$ cat src/rtl/fetch_sequencer_if.sv
// Handshake/control bundle between the fetch sequencer (master) and the loader/datapath (slave).
// Optional performance counters appear only when FETCH_SEQ_PERF_EN is defined.
interface fetch_sequencer_if #(
  parameter int unsigned ADDR_W = 10,
  parameter int unsigned DATA_W = 32
);
  logic              start;
  logic              ld_valid;
  logic              ld_ready;
  logic [DATA_W-1:0] ld_data;
  logic              ld_last;
  logic              im_WE;
  logic [ADDR_W-1:0] im_ADDRESS;
  logic [DATA_W-1:0] im_DATA;
  logic              im_sel_load;
  logic              pc_RESET;
  logic              pc_en;
  logic              ifid_en;
  logic              ifid_flush;
  logic              branch_taken;
  logic              hazard;
  logic              halt_instr;
  logic              load_err;
  logic [2:0]        state_o;
`ifdef FETCH_SEQ_PERF_EN
  logic [31:0]       cyc_cnt;
  logic [31:0]       stall_cnt;

  modport master (
    input  start, ld_valid, ld_data, ld_last, branch_taken, hazard, halt_instr,
    output ld_ready, im_WE, im_ADDRESS, im_DATA, im_sel_load, pc_RESET, pc_en,
           ifid_en, ifid_flush, load_err, state_o, cyc_cnt, stall_cnt
  );
  modport slave (
    output start, ld_valid, ld_data, ld_last, branch_taken, hazard, halt_instr,
    input  ld_ready, im_WE, im_ADDRESS, im_DATA, im_sel_load, pc_RESET, pc_en,
           ifid_en, ifid_flush, load_err, state_o, cyc_cnt, stall_cnt
  );
`else
  modport master (
    input  start, ld_valid, ld_data, ld_last, branch_taken, hazard, halt_instr,
    output ld_ready, im_WE, im_ADDRESS, im_DATA, im_sel_load, pc_RESET, pc_en,
           ifid_en, ifid_flush, load_err, state_o
  );
  modport slave (
    output start, ld_valid, ld_data, ld_last, branch_taken, hazard, halt_instr,
    input  ld_ready, im_WE, im_ADDRESS, im_DATA, im_sel_load, pc_RESET, pc_en,
           ifid_en, ifid_flush, load_err, state_o
  );
`endif
endinterface

$ cat src/rtl/fetch_sequencer.sv
// Control FSM for the IF/ID fetch datapath: boot-load, PC clear, run/stall/flush/halt.
// Define FETCH_SEQ_PERF_EN to add the cyc_cnt/stall_cnt performance counters.
module fetch_sequencer #(
  parameter int unsigned ADDR_W       = 10,
  parameter int unsigned DATA_W       = 32,
  parameter int unsigned FLUSH_CYCLES = 1
) (
  input logic               CLK,
  input logic               RESET,
  fetch_sequencer_if.master bus
);
  typedef enum logic [2:0] {
    IDLE  = 3'd0,
    LOAD  = 3'd1,
    CLEAR = 3'd2,
    RUN   = 3'd3,
    STALL = 3'd4,
    FLUSH = 3'd5,
    HALT  = 3'd6
  } state_t;

  state_t            state_q, state_d;
  logic [ADDR_W-1:0] addr_q, addr_d;
  logic [2:0]        fcnt_q, fcnt_d;
  logic              err_q, err_d;
  logic              start_ok;

  logic ld_ready, im_we, sel_load, pc_reset, pc_en, ifid_en, ifid_flush;

  assign start_ok = bus.start && (state_q == IDLE || state_q == HALT);

  always_ff @(posedge CLK or negedge RESET) begin
    if (!RESET) begin
      state_q <= IDLE;
      addr_q  <= '0;
      fcnt_q  <= '0;
      err_q   <= 1'b0;
    end else begin
      state_q <= state_d;
      addr_q  <= addr_d;
      fcnt_q  <= fcnt_d;
      err_q   <= err_d;
    end
  end

  always_comb begin
    state_d    = state_q;
    addr_d     = addr_q;
    fcnt_d     = fcnt_q;
    err_d      = err_q;
    ld_ready   = 1'b0;
    im_we      = 1'b0;
    sel_load   = 1'b0;
    pc_reset   = 1'b0;
    pc_en      = 1'b0;
    ifid_en    = 1'b0;
    ifid_flush = 1'b0;
    unique case (state_q)
      IDLE: begin
        pc_reset = 1'b1;
        if (bus.start) begin
          state_d = LOAD;
          addr_d  = '0;
        end
      end
      LOAD: begin
        ld_ready = 1'b1;
        sel_load = 1'b1;
        im_we    = bus.ld_valid;
        if (bus.ld_valid) begin
          // Saturate at the top address; a non-last word there ends the image as an error.
          if (addr_q != '1) addr_d = addr_q + 1'b1;
          if (bus.ld_last) begin
            state_d = CLEAR;
          end else if (addr_q == '1) begin
            state_d = CLEAR;
            err_d   = 1'b1;
          end
        end
      end
      CLEAR: begin
        pc_reset   = 1'b1;
        ifid_flush = 1'b1;
        state_d    = RUN;
      end
      RUN: begin
        pc_en   = 1'b1;
        ifid_en = 1'b1;
        if (bus.halt_instr) begin
          state_d = HALT;
        end else if (bus.branch_taken) begin
          state_d = FLUSH;
          fcnt_d  = 3'(FLUSH_CYCLES - 1);
        end else if (bus.hazard) begin
          state_d = STALL;
        end
      end
      STALL: begin
        if (!bus.hazard) state_d = RUN;
      end
      FLUSH: begin
        pc_en      = 1'b1;
        ifid_en    = 1'b1;
        ifid_flush = 1'b1;
        if (fcnt_q == '0) state_d = RUN;
        else              fcnt_d  = fcnt_q - 1'b1;
      end
      HALT: begin
        if (bus.start) begin
          state_d = LOAD;
          addr_d  = '0;
        end
      end
      default: state_d = IDLE;
    endcase
  end

  assign bus.ld_ready    = ld_ready;
  assign bus.im_WE       = im_we;
  assign bus.im_sel_load = sel_load;
  assign bus.pc_RESET    = pc_reset;
  assign bus.pc_en       = pc_en;
  assign bus.ifid_en     = ifid_en;
  assign bus.ifid_flush  = ifid_flush;
  assign bus.im_ADDRESS  = addr_q;
  assign bus.im_DATA     = (state_q == LOAD) ? bus.ld_data : '0;
  assign bus.load_err    = err_q;
  assign bus.state_o     = state_q;

`ifdef FETCH_SEQ_PERF_EN
  logic [31:0] cyc_q, cyc_d, stall_q, stall_d;

  always_comb begin
    cyc_d   = cyc_q;
    stall_d = stall_q;
    if (start_ok) begin
      cyc_d   = '0;
      stall_d = '0;
    end else begin
      if (state_q == RUN || state_q == STALL || state_q == FLUSH) cyc_d   = cyc_q + 1'b1;
      if (state_q == STALL || state_q == FLUSH)                   stall_d = stall_q + 1'b1;
    end
  end

  always_ff @(posedge CLK or negedge RESET) begin
    if (!RESET) begin
      cyc_q   <= '0;
      stall_q <= '0;
    end else begin
      cyc_q   <= cyc_d;
      stall_q <= stall_d;
    end
  end

  assign bus.cyc_cnt   = cyc_q;
  assign bus.stall_cnt = stall_q;
`else
  logic unused_start_ok;
  assign unused_start_ok = start_ok;
`endif
endmodule
$ cat src/flat_wrapper.sv
// flat-port wrapper written by rule: the top's interface ports become plain ports
module fetch_sequencer_flat 
#(
  parameter int unsigned ADDR_W       = 10,
  parameter int unsigned DATA_W       = 32,
  parameter int unsigned FLUSH_CYCLES = 1
)
  (CLK, RESET, bus_start, bus_ld_valid, bus_ld_data, bus_ld_last, bus_branch_taken, bus_hazard, bus_halt_instr, bus_ld_ready, bus_im_WE, bus_im_ADDRESS, bus_im_DATA, bus_im_sel_load, bus_pc_RESET, bus_pc_en, bus_ifid_en, bus_ifid_flush, bus_load_err, bus_state_o);
  fetch_sequencer_if #(.ADDR_W(ADDR_W), .DATA_W(DATA_W)) bus_i ();
  input logic CLK;
  input logic RESET;
  input wire logic [$bits(bus_i.start)-1:0] bus_start;
  input wire logic [$bits(bus_i.ld_valid)-1:0] bus_ld_valid;
  input wire logic [$bits(bus_i.ld_data)-1:0] bus_ld_data;
  input wire logic [$bits(bus_i.ld_last)-1:0] bus_ld_last;
  input wire logic [$bits(bus_i.branch_taken)-1:0] bus_branch_taken;
  input wire logic [$bits(bus_i.hazard)-1:0] bus_hazard;
  input wire logic [$bits(bus_i.halt_instr)-1:0] bus_halt_instr;
  output wire logic [$bits(bus_i.ld_ready)-1:0] bus_ld_ready;
  output wire logic [$bits(bus_i.im_WE)-1:0] bus_im_WE;
  output wire logic [$bits(bus_i.im_ADDRESS)-1:0] bus_im_ADDRESS;
  output wire logic [$bits(bus_i.im_DATA)-1:0] bus_im_DATA;
  output wire logic [$bits(bus_i.im_sel_load)-1:0] bus_im_sel_load;
  output wire logic [$bits(bus_i.pc_RESET)-1:0] bus_pc_RESET;
  output wire logic [$bits(bus_i.pc_en)-1:0] bus_pc_en;
  output wire logic [$bits(bus_i.ifid_en)-1:0] bus_ifid_en;
  output wire logic [$bits(bus_i.ifid_flush)-1:0] bus_ifid_flush;
  output wire logic [$bits(bus_i.load_err)-1:0] bus_load_err;
  output wire logic [$bits(bus_i.state_o)-1:0] bus_state_o;
  assign bus_i.start = bus_start;
  assign bus_i.ld_valid = bus_ld_valid;
  assign bus_i.ld_data = bus_ld_data;
  assign bus_i.ld_last = bus_ld_last;
  assign bus_i.branch_taken = bus_branch_taken;
  assign bus_i.hazard = bus_hazard;
  assign bus_i.halt_instr = bus_halt_instr;
  assign bus_ld_ready = bus_i.ld_ready;
  assign bus_im_WE = bus_i.im_WE;
  assign bus_im_ADDRESS = bus_i.im_ADDRESS;
  assign bus_im_DATA = bus_i.im_DATA;
  assign bus_im_sel_load = bus_i.im_sel_load;
  assign bus_pc_RESET = bus_i.pc_RESET;
  assign bus_pc_en = bus_i.pc_en;
  assign bus_ifid_en = bus_i.ifid_en;
  assign bus_ifid_flush = bus_i.ifid_flush;
  assign bus_load_err = bus_i.load_err;
  assign bus_state_o = bus_i.state_o;
  fetch_sequencer #(.ADDR_W(ADDR_W), .DATA_W(DATA_W), .FLUSH_CYCLES(FLUSH_CYCLES)) u_core (.CLK(CLK), .RESET(RESET), .bus(bus_i));
endmodule
$ cat config.mk
export PLATFORM = asap7
export DESIGN_NAME = fetch_sequencer_flat
export DESIGN_NICKNAME = d
export VERILOG_FILES = /design/src/rtl/fetch_sequencer_if.sv /design/src/rtl/fetch_sequencer.sv /design/src/flat_wrapper.sv
export SDC_FILE = /design/constraint.sdc
export NUM_CORES = 1
export LEC_CHECK = 0
export ABC_AREA = 1
export ABC_CLOCK_PERIOD_IN_PS = 210
export BUFFER_PORTS_ARGS = -buffer_cell BUFx2_ASAP7_75t_R
export CORE_ASPECT_RATIO = 2
export CORE_UTILIZATION = 45
export CORNER = BC
export DETAILED_ROUTE_END_ITERATION = 12
export PLACE_DENSITY = 0.77
export SLEW_MARGIN = 20
export SYNTH_ARGS = -nofsm -noshare
export SYNTH_HDL_FRONTEND = slang
export SYNTH_SLANG_ARGS = --single-unit
export TNS_END_PERCENT = 100
$ cat constraint.sdc
# times in ps, capacitances in fF
create_clock -name CLK -period 210 [get_ports CLK]
set_input_delay 10.5 -clock CLK [delete_from_list [all_inputs] [get_ports CLK]]
set_output_delay 10.5 -clock CLK [all_outputs]
set_load 1 [all_outputs]
After elaboration in Yosys (flattened, before gate mapping)
Index checks and enable logic that the tools add are counted.

storage, ports and cells
  bits of input ports = 40
  register bits = 17
  output and inout port bits = 53
  logic and storage cells = 61

operators by class
  bitwise gates (word level) = 1
  $add $sub $neg = 2
  reduce and logical (&&, ||, !) cells = 12
  equal/unequal tests = 18
  multiplexer cells = 24

operator list
  operator                                              count
  two-way mux 3 bit                                     12
  two-way mux 32 bit                                    1
  two-way mux 10 bit                                    3
  case mux 10 bit (2 select lines)                      1
  case mux 3 bit (6 select lines)                       1
  AND reduction 4 bit                                   3
  adder 10 x 1 -> 10 bit (second input constant)        1
  equality test 10 bit (second input constant)          1
  != test 10 bit (second input constant)                1
  != test 2 bit (second input constant)                 5
  equality test 3 bit (second input constant)           3
  OR reduction 2 bit                                    4
  equality test 3 x 2 -> 1 bit (second input constant)  2
  logical NOT 3 bit                                     2
  != test 2 x 1 -> 1 bit (second input constant)        3
  case mux 3 bit (2 select lines)                       1
  AND reduction 6 bit                                   1
  two-way mux 1 bit                                     5
  != test 4 bit (second input constant)                 1
  nonzero test 2 bit                                    2
  equality test 3 x 1 -> 1 bit (second input constant)  1
  != test 3 x 2 -> 1 bit (second input constant)        1
  subtractor 3 x 1 -> 3 bit (second input constant)     1
  NOT 1 bit                                             1

Depth between registers and ports, before layout
Gate-level depths: netlist of the first run.

  depth after elaboration = 5
  mapped depth = 10
  mapped depth without buffers = 9

Worst setup path before layout of the first run
OpenSTA, ideal clock, no wires.

  path type = register to register
  start = reg u_core.state_q[0], in the netlist u_core.bus.state_o[0]
  end = reg u_core.addr_q[9], in the netlist u_core.bus.im_ADDRESS[9]
  period minus slack after synthesis = 184.8 ps
  data arrival time = 170.2 ps
  setup time = 14.6 ps
  required time = 195.4 ps
  slack = 25.2 ps
  cell stages (with the launch flop) = 10
  buffers on the path = 2
  path through = DFFASRHQNx1 BUFx12f INVx11 NAND3x2 NOR2x2 INVx3 NAND3x2 BUFx6f NOR2x2 OA21x2

on the way
  longest elaborated chain between the ends = 4
  elaborated cells between the ends (all ways) = 10
  those cells by class = eq/ne (5); mux (1); reduce/logical (4)

ends and longest elaborated chain
  what                                                                           line                   text
  start: declaration                                                             fetch_sequencer.sv:22  state_t state_q, state_d;
  start signal: assignment                                                       fetch_sequencer.sv:39  state_q <= state_d;
  equality test 3 bit or logical NOT 3 bit (tied branches)                       n/a
  OR reduction 2 bit (no source line)                                            n/a
  != test 2 x 1 -> 1 bit (no source line) or nonzero test 2 bit (tied branches)  n/a
  AND reduction 4 bit (no source line)                                           n/a
  end signal: assignment                                                         fetch_sequencer.sv:40  addr_q <= addr_d;
  end: declaration                                                               fetch_sequencer.sv:23  logic [ADDR_W-1:0] addr_q, addr_d;

Parallel ways exist; a longest one is shown, timed or not.
A chain may end at the register's enable or synchronous reset.

Worst setup path after layout of the first run
  start = reg u_core.state_q[2], in the netlist u_core.bus.state_o[2]
  end = reg u_core.addr_q[9], in the netlist u_core.bus.im_ADDRESS[9]

The elaborated chain is that of the path after synthesis.

==> results of run 1 <==
-- worst max-delay path by stage --
stage | from | end | slack (ps)
after floorplan | u_core.bus.state_o[0] | u_core.bus.im_ADDRESS[9] | 25
after global placement | u_core.bus.state_o[1] | u_core.fcnt_q[0] | 5
after detailed placement | u_core.bus.state_o[1] | u_core.fcnt_q[0] | 4
after CTS | u_core.bus.state_o[1] | u_core.fcnt_q[0] | 6
after global routing | u_core.bus.state_o[2] | u_core.bus.im_ADDRESS[9] | 4
final | u_core.bus.state_o[2] | u_core.bus.im_ADDRESS[9] | 8
-- layout make-up --
cell class	count	area [um2]
sequential	17	6.444
tap	78	2.274
fill	317	19.76
multi-input combinational	148	16.10
clock buffer	4	0.2916
inverter	27	1.516
tie	17	0.7436
timing repair buffer	104	8.034
-- logic make-up after synthesis --
| logic type | Yosys count | synth area share |
|---|---|---|
| xor+xnor | 2 | 0.01264 |
| compound gates | 44 | 0.1907 |
| flops | 17 | 0.2539 |
| other cells | 1 | 0.001723 |
| buf+inv | 39 | 0.1103 |
| simple gates | 102 | 0.4308 |
-- through the flow --
step / hold slack [ps] / power (W)
after global routing: 2.962 / 0.001169
after detailed placement: 18.39 / 0.001037
final: 2.860 / 0.001127
after floorplan: -6.404 / 0.0008829
after global placement: 17.75 / 0.001025
after CTS: 4.813 / 0.001121
-- report_power, final --
part	switching, W	internal, W	leakage, nW
Clock	0.0000401	0.0000255	0.174
Sequential	0.0000349	0.000130	1.79
Combinational	0.000534	0.000362	17.5
Total	0.000609	0.000518	19.5
-- placed cells by master, fill, tap and decap left out, types with 5 or more instances in the layout --
master,n
OAI21x1,25
NOR2x1,23
AO21x1,10
AOI21x1,6
AND2x2,5
DFFASRHQNx1,17
BUFx6f,5
TIEHIx1,17
BUFx2,99
INVx1,19
NOR2x2,6
AND3x1,33
NAND3x1,5
NAND2x1,17
-- metal layers --
metal	share of wire	wire (um)	track usage	vias up
M7	0	0	0	-
M6	0	0	0	0
M5	0.077	48	0.04009	0
M4	0.092	57	0.03236	76
M3	0.54	334	0.1730	150
M2	0.29	179	0.1554	1139
M1	-	-	-	872
-- critical path, cell delays in order, from the launching register on --
cell         delay (ps)
DFFASRHQNx1          53
BUFx3                22
BUFx6f               13
XNOR2x2              25
NAND3x1              18
NAND3x2              12
BUFx6f               20
NOR2x2                8
OA21x2               16
-- state kept, by name (all words and copies together) (netlist names) --
signal	count
u_core.bus.load_err	1
u_core.fcnt_q	3
u_core.bus.state_o	3
u_core.bus.im_ADDRESS	10
-- repair_timing --
item                                   4_1_cts  5_1_grt
endpoints found under the hold margin       18        0
gates resized for setup                      0        1
setup endpoints to repair                   32        4
setup buffers                                3        1
hold buffers                                 3        0
==> results.md, run 1 <==
* Worst-Skew Late Latency at 33 ps
* Setup TNS Final at 0 ps
* Crit. End Element: flop
* Drt via density at 5.663
* Post-DRT Antenna Nets at 0
* Critical path peak fanout at 10
* Final std cells w/o fill at 395
* HPWL Detailed at 527.1 um
* 1st-iter DRT viols at 54
* FP Rows at 39
* Die Height at 12.62 um
* RSZ-0062 raised after global routing: false
* Most frequent cells after synthesis: AND3x1, OAI21x1, NOR2x1
* RePlAce Congestion at 0.5806
* Maximum vdd ir drop at 17,010 uV
* Initial Util at 0.4602
* Highest Clock Rate at 4946 MHz
* Die ar. at 92.25 um2
* Slew Limit Fails at 0
* Avg Inst Size Synth at 0.1238 um2
* Power Dens Cells at 31,830 nW/um2
* Reg2reg path depth at 8
* Die width at 7.310 um
* Transition time of the tightest slew-check pin at 57.61 ps
* CTS Sinks at 17
* Setup WS post-layout at 7.822 ps
* IO Port Bufs at 92
* Share of layout cells above drive strength 1 at 0.4385
* Worst r2r src: u_core.bus.state_o[2]
* Yosys top cell by area: DFFASRHQNx1
* Vias in the first global route at 2,216
* Ports at 93
* Worst R2R Setup Slack at 8 ps
* Post-DR wirelength/cell at 1.570 um
* Setup crit start kind: flop
* Post-route cell area at 35.40 um2
* Hold Path Class: in2async
* Slew HR at 0.8200
* Cells after Synth at 205
* Cell count after placement at 384
* Place WS at 4.301 ps
* Drt total wl at 620 um
* Area of the mapped netlist at 25.38 um2
* Yosys reg bits at 17
* Synth Warn # at 1
* Total track usage at 0.08238
* Sequential area share after synthesis at 0.2539
* First-pass GRT wire length at 986 um
* Nets at 358
* Synth-to-Final Area Change at 39.46%
* First-pass DRT Iterations at 3
* Min Tclk post-route at 202.2 ps
* CTS tree: built
* Ys async rst share at 1.000
* Max clock buf depth at 2
* # DRC at 0
* Largest net degree at the start of global routing at 33
* Leak at 19.50 nW
* Worst reg2reg path endpoint: u_core.bus.im_ADDRESS[9]
* Share of the synthesized area in the top cell type at 0.2539
* Clock-pin slew on the worst setup and hold paths at 23 ps
* Largest cells by area after synthesis: DFFASRHQNx1, OAI21x1, AND3x1
* Top-count cell post-synth: AND3x1
* Util after Layout at 0.6418
* Total gr overflow at 0
* Setup CP Type: reg2reg
* Main synth FF type: DFFASRHQNx1
* H-tree depth at 1
* Core Area at 55.16 um2
* # diodes at 0
* DP Area at 34.39 um2
* Hold Vio Cnt, Final at 0
* Status: finished clean
* CTS root buf: BUFx2
* WP data arrival at 223 ps
* Synth cell types at 29
* Final setup viols at 0
* Num CTS Buffers at 3
* Total of max-cap violations at 0
* Vias at 2,237
* Clock Skews at 2.547 ps
* Critical Path RT at 231 ps
* Fin crit share at 0.9628
Note: power is estimated with default switching activity, not from simulation.
==> run 2, diff against run 1 <==
--- a/config.mk
+++ b/config.mk
@@ -5,14 +5,13 @@
 export SDC_FILE = /design/constraint.sdc
 export NUM_CORES = 1
 export LEC_CHECK = 0
-export ABC_AREA = 1
 export ABC_CLOCK_PERIOD_IN_PS = 210
 export BUFFER_PORTS_ARGS = -buffer_cell BUFx2_ASAP7_75t_R
 export CORE_ASPECT_RATIO = 2
 export CORE_UTILIZATION = 45
 export CORNER = BC
 export DETAILED_ROUTE_END_ITERATION = 12
-export PLACE_DENSITY = 0.77
+export PLACE_DENSITY = 0.81
 export SLEW_MARGIN = 20
 export SYNTH_ARGS = -nofsm -noshare
 export SYNTH_HDL_FRONTEND = slang
==> results.md, run 2 <==
* Clock power share at 0.103 (+0.045)
* Die ar. at 78.00 um2 (-15%)
* Power, Total at 0.0009081 W (-19%)
* M3 WL at 279 um (-16%)
* Drt total wl at 561 um (-9.5%)
* Yosys top cell by area: DFFASRHQNx1
* Area of the mapped netlist at 20.44 um2 (-19%)
* # DRC at 0 (unchanged)
* Largest register FFs at 10 (unchanged)
* DRT M2 WL at 167 um (-6.7%)
* Setup CP Type: reg2out
* Core Area at 44.40 um2 (-20%)
* IO Port Bufs at 92 (unchanged)
* Fin crit share at 0.9888 (+0.02604)
* Ports at 93 (unchanged)
* FP Rows at 35 (-10%)
* Setup TNS Final at 0 ps (unchanged)
* Power Dens Cells at 29,350 nW/um2 (-7.8%)
* Initial Util at 0.4604 (about the same)
* Wire length on M4 at 83 um (+46%)
* Total track usage at 0.08756 (+0.005184)
* RSZ-0062 raised after global routing: false
* HPWL Detailed at 457.6 um (-13%)
* WP data arrival at 197 ps (-26 ps)
* Clock-pin slew on the worst setup and hold paths at 24 ps (about the same)
* Total of max-cap violations at 0 (unchanged)
* Slew Limit Fails at 0 (unchanged)
* Register share of total power at 0.155 (+0.008)
* First-pass DRT Iterations at 4 (+1)
* # diodes at 0 (unchanged)
* Hold Path Class: in2reg
* RePlAce Congestion at 0.5893 (+1.5%)
* Vias in the first global route at 2,065 (-6.8%)
* Leak at 18.20 nW (-6.7%)
* Vias at 2,109 (-5.7%)
* Status: finished clean
* Comb power frac at 0.743 (-0.052)
* Most frequent cells after synthesis: AND3x1, INVx1, DFFASRHQNx1
* Transition time of the tightest slew-check pin at 57.37 ps (-0.2458 ps)
* CTS tree: built
* Share of the synthesized area in the top cell type at 0.3153 (+0.06139)
* Synth-to-Final Area Change at 51.36%
* Sw power at 0.0004052 W (-33%)
* Die Height at 11.53 um (-8.6%)
* H-tree depth at 1 (unchanged)
* Yosys reg bits at 17 (unchanged)
* Largest cells by area after synthesis: DFFASRHQNx1, AND3x1, AO21x1
* Net Sw Frac at 0.4462 (-0.09427)
* CTS Sinks at 17 (unchanged)
* CTS root buf: BUFx2
* Commonest non-fill, non-tap cell in the layout: BUFx2
* Min Tclk post-route at 207.6 ps (+5.469 ps)
* Hold Vio Cnt, Final at 0 (unchanged)
* Die width at 6.765 um (-7.5%)
* Hold Path Stages at 4
* Total gr overflow at 0 (unchanged)
* Avg Inst Size Synth at 0.1136 um2 (-8.3%)
* Most frequent cells in the layout: BUFx2, AND3x1, INVx1
* Worst-Skew Late Latency at 34 ps (about the same)
* Synth Warn # at 1 (unchanged)
* Post-DR wirelength/cell at 1.529 um (-2.6%)
* Largest net degree at the start of global routing at 34 (+3.0%)
* Slew HR at 0.8207 (about the same)
* Cells after Synth at 180 (-12%)
* Sequential area share after synthesis at 0.3153 (+0.06139)
* Share of layout cells above drive strength 1 at 0.4680 (+0.02953)
* Ys async rst share at 1.000 (unchanged)
* Setup crit start kind: flop
* Num CTS Buffers at 3 (unchanged)
* Critical path peak fanout at 33 (+23)
* Nets at 338 (-5.6%)
* Synth cell types at 28 (-3.4%)
* 1st-iter DRT viols at 90 (+67%)
* Critical Path RT at 200 ps (-32 ps)
* Clock Skews at 2.802 ps (+0.2550 ps)
* Highest Clock Rate at 4816 MHz (-2.6%)
* Post-DRT Antenna Nets at 0 (unchanged)
* Max clock buf depth at 2 (unchanged)
* Drt via density at 5.747 (+1.5%)
* Internal Power at 0.0005029 W (-2.9%)
* First-pass GRT wire length at 898 um (-8.9%)
* Main synth FF type: DFFASRHQNx1
* Top-count cell post-synth: AND3x1
* Final setup viols at 0 (unchanged)
* Maximum vdd ir drop at 12,730 uV (-25%)
* Reg2reg path depth at 5 (-3)
* Crit. End Element: output port
[run 2: what timing repair did]
item / CTS / global route
setup endpoints to repair: 29 / 32
gates resized for setup: 1 / 2
endpoints found under the hold margin: 18 / 0
setup buffers: 0 / 3
hold buffers: 4 / 0
[run 2: through the flow]
stage          cells  utilization  setup WS, ps  instance area, um2  hold slack (ps)
6_report         367       0.6969         2.353               30.94            1.002
5_1_grt          367       0.6969        0.7492               30.94            2.145
4_1_cts          364       0.6890       0.08635               30.59           0.5725
3_5_place_dp     356       0.6716         1.086               29.82            17.46
3_3_place_gp     356       0.6716         8.943               29.82            17.16
2_1_floorplan    196            -         5.338               21.14           -6.404
[run 2: power groups by stage]
stage	Clock, W	Combinational (W)	Sequential (W)
2_1_floorplan	0	0.000458	0.000147
3_3_place_gp	0	0.000641	0.000143
3_5_place_dp	0	0.000648	0.000144
4_1_cts	0.0000929	0.000654	0.000141
5_1_grt	0.0000952	0.000704	0.000141
6_report	0.0000932	0.000675	0.000140
[run 2: cell type report]
class,count,area [um2]
Fill cell,247,13.46
Multi-Input combinational cell,121,11.62
Timing Repair Buffer,111,8.427
Sequential cell,17,6.444
Tap cell,70,2.041
Inverter,27,1.210
Tie cell,17,0.7436
Clock buffer,4,0.4520
[run 2: metal layers]
| metal | share of wire | GRT usage | vias up |
|---|---|---|---|
| M4 | 0.15 | 0.05483 | 49 |
| M2 | 0.30 | 0.1693 | 1055 |
| M3 | 0.50 | 0.1749 | 174 |
| M5 | 0.053 | 0.03169 | 0 |
| M1 | - | - | 831 |
| M7 | 0 | 0 | - |
| M6 | 0 | 0 | 0 |
[run 2: worst paths after layout]
check / start / to / slack [ps]
setup / recovery: u_core.bus.state_o[0] / bus_im_DATA[4] / 2
hold / removal: bus_ld_last / u_core.bus.load_err / 1
setup reg to reg: u_core.bus.im_ADDRESS[1] / u_core.bus.load_err / 6
hold reg to reg: u_core.bus.load_err / u_core.bus.load_err / 40
max in group asynchronous: RESET / u_core.bus.load_err / 194
min in group asynchronous: RESET / u_core.fcnt_q[2] / 3
[run 2: worst max-delay path: stages (launching register included)]
cell	delay, ps
DFFASRHQNx1	42
BUFx3	23
INVx1	23
BUFx6f	24
AND3x1	24
BUFx2	14
[run 2: logic make-up after synthesis]
kind of cell / share of synthesized area
other cells: 0.002140
buf+inv: 0.1141
xor+xnor: 0.007846
flops: 0.3153
compound gates: 0.1690
simple gates: 0.3916
==> run 3, diff against run 2 <==
--- a/config.mk
+++ b/config.mk
@@ -7,11 +7,15 @@
 export LEC_CHECK = 0
 export ABC_CLOCK_PERIOD_IN_PS = 210
 export BUFFER_PORTS_ARGS = -buffer_cell BUFx2_ASAP7_75t_R
+export CELL_PAD_IN_SITES_DETAIL_PLACEMENT = 1
+export CELL_PAD_IN_SITES_GLOBAL_PLACEMENT = 2
 export CORE_ASPECT_RATIO = 2
-export CORE_UTILIZATION = 45
+export CORE_MARGIN = 1.2
+export CORE_UTILIZATION = 25
 export CORNER = BC
 export DETAILED_ROUTE_END_ITERATION = 12
-export PLACE_DENSITY = 0.81
+export PLACE_DENSITY_LB_ADDON = 0.1
+export RECOVER_POWER = 50
 export SLEW_MARGIN = 20
 export SYNTH_ARGS = -nofsm -noshare
 export SYNTH_HDL_FRONTEND = slang
==> results.md, run 3 (same netlist as run 2, synthesis figures left out) <==
* Commonest non-fill, non-tap cell in the layout: BUFx2
* Worst r2r src: u_core.bus.im_ADDRESS[4]
* Num CTS Buffers at 3 (unchanged)
* Post-CTS sizing at 0 (-1)
* Synth-to-Final Area Change at 57.28%
* Place WS at 12.26 ps (+11.17 ps)
* Setup crit start kind: flop
* CTS Sinks at 17 (unchanged)
* Register share of total power at 0.145 (-0.010)
* Hold Path Stages at 5 (+1)
* Die ar. at 133.5 um2 (+71%)
* Comb power frac at 0.742 (about the same)
* Min Tclk post-route at 197.7 ps (-9.942 ps)
* Worst-Skew Late Latency at 39 ps (+5 ps)
* Crit. End Element: flop
* First-pass DRT Iterations at 3 (-1)
* Slew HR at 0.8165 (-0.004218)
* Die width at 8.793 um (+30%)
* Leak at 18.43 nW (+1.3%)
* Hold Startpoint: bus_ld_valid
* IO Port Bufs at 92 (unchanged)
* Total gr overflow at 0 (unchanged)
* Total track usage at 0.06702 (-0.02055)
* Worst reg2reg path endpoint: u_core.bus.im_ADDRESS[6]
* Util after Layout at 0.4097 (-0.2872)
* Maximum vdd ir drop at 4392 uV (-65%)
* Worst R2R Setup Slack at 12 ps (+6 ps)
* Transition time of the tightest slew-check pin at 58.72 ps (+1.350 ps)
* RePlAce Congestion at 0.5303 (-10%)
* Clock-pin slew on the worst setup and hold paths at 16 ps (-8 ps)
* Clock Skews at 2.018 ps (-0.7840 ps)
* Post-DRT Antenna Nets at 0 (unchanged)
* Internal Power at 0.0005391 W (+7.2%)
* Vias at 2,092 (-0.81%)
* Setup TNS Final at 0 ps (unchanged)
* Hold Vio Cnt, Final at 0 (unchanged)
* Fin crit share at 0.9415 (-0.04734)
* Largest net degree at the start of global routing at 21 (-38%)
* Post-DR wirelength/cell at 1.823 um (+19%)
* RSZ-0062 raised after global routing: false
* 1st-iter DRT viols at 16 (-82%)
* Die Height at 15.19 um (+32%)
* Status: finished clean
* Total of max-cap violations at 0 (unchanged)
* Most frequent cells in the layout: BUFx2, AND3x1, INVx1
* Hold EP: u_core.bus.load_err
* Vias in the first global route at 2,255 (+9.2%)
* Setup CP Type: reg2reg
* Critical Path RT at 235 ps (+36 ps)
* CTS root buf: BUFx4
* Net Sw Frac at 0.4392 (-0.006966)
* WP data arrival at 223 ps (+26 ps)
* CTS tree: built
* First-pass GRT wire length at 1130 um (+26%)
* Drt total wl at 722 um (+29%)
* Critical path peak fanout at 9 (-73%)
* Nets at 345 (+2.1%)
* Max clock buf depth at 2 (unchanged)
* # DRC at 0 (unchanged)
* Highest Clock Rate at 5058 MHz (+5.0%)
* # diodes at 0 (unchanged)
* Initial Util at 0.2605 (-0.1999)
* Reg2reg path depth at 5 (unchanged)
* Clock power share at 0.113 (+0.010)
* Largest register FFs at 10 (unchanged)
* Drt via density at 5.283 (-8.1%)
* Power Dens Cells at 29,900 nW/um2 (+1.9%)
* HPWL Detailed at 619.9 um (+35%)
* Hold Path Class: in2reg
* Sw power at 0.0004222 W (+4.2%)
* Setup WS post-layout at 12.30 ps (+9.942 ps)
* Core Area at 78.47 um2 (+77%)
* Share of layout cells above drive strength 1 at 0.4770 (+0.008960)
* Final setup viols at 0 (unchanged)
* Ports at 93 (unchanged)
* Slew Limit Fails at 0 (unchanged)
* H-tree depth at 1 (unchanged)
* FP Rows at 46 (+31%)
-- run 3: changes by cell type in the layout (fill, tap and decap cells not counted) --
| cell | change |
|---|---|
| BUFx2 | +9 |
| BUFx3 | -6 |
| BUFx4 | +3 |
| BUFx6f | +1 |
| INVx1 | +1 |
| INVx2 | -1 |
-- run 3: worst max path at each step --
stage,end,cells past startpoint,start
2_1_floorplan,u_core.bus.im_ADDRESS[2],6,u_core.bus.im_ADDRESS[2]
6_report,u_core.bus.im_ADDRESS[6],5,u_core.bus.im_ADDRESS[4]
3_5_place_dp,u_core.bus.state_o[0],6,u_core.bus.state_o[1]
5_1_grt,bus_ifid_flush,6,u_core.bus.state_o[1]
3_3_place_gp,u_core.bus.state_o[0],6,u_core.bus.state_o[1]
4_1_cts,u_core.bus.im_ADDRESS[6],5,u_core.bus.im_ADDRESS[2]
-- run 3: layer usage --
metal  vias to the layer above  routed length (um)  GRT usage
M7                           -                   0          0
M6                           0                   0          0
M5                           0                  43    0.03160
M4                          43                  86    0.04062
M3                         118                 373     0.1503
M2                        1086                 219     0.1027
M1                         845                   -          -
-- run 3: power groups by stage --
stage / Sequential (W) / Clock, W / Combinational (W)
after CTS: 0.000141 / 0.000111 / 0.000734
after global routing: 0.000141 / 0.000114 / 0.000751
after detailed placement: 0.000149 / 0 / 0.000711
after floorplan: 0.000147 / 0 / 0.000458
final: 0.000140 / 0.000108 / 0.000713
after global placement: 0.000149 / 0 / 0.000712
-- run 3: repair_timing --
action / 4_1_cts / 5_1_grt
hold endpoints to repair: 18 / 0
setup buffers: 2 / 0
endpoints found under the setup margin: 1 / 0
hold buffers: 6 / 0
-- run 3: area by class of cell --
class                   instances  area [um2]
multi-input cells             121       11.62
flip-flops and latches         17       6.444
repair buffers                118       8.923
well taps                      92       2.683
tie cells                      17      0.7436
inverters                      27       1.196
clock buffers                   4      0.5395
fillers                       587       46.32
-- run 3: per-stage QoR --
step           power [W]  cells  hold slack [ps]  area [um2]
6_report       0.0009614    396            6.629       32.15
5_1_grt         0.001006    396            7.171       32.15
4_1_cts        0.0009855    396            6.239       32.31
3_5_place_dp   0.0008603    384            18.35       31.16
3_3_place_gp   0.0008614    384            18.41       31.16
2_1_floorplan  0.0006045    196           -6.404       21.14
-- run 3: critical path, cell delays in order, from the launching register on --
cell and delay, ps:
DFFASRHQNx1 43, OR5x1 39, OR4x1 47, AOI21x1 15
BUFx6f 17, AO221x1 21
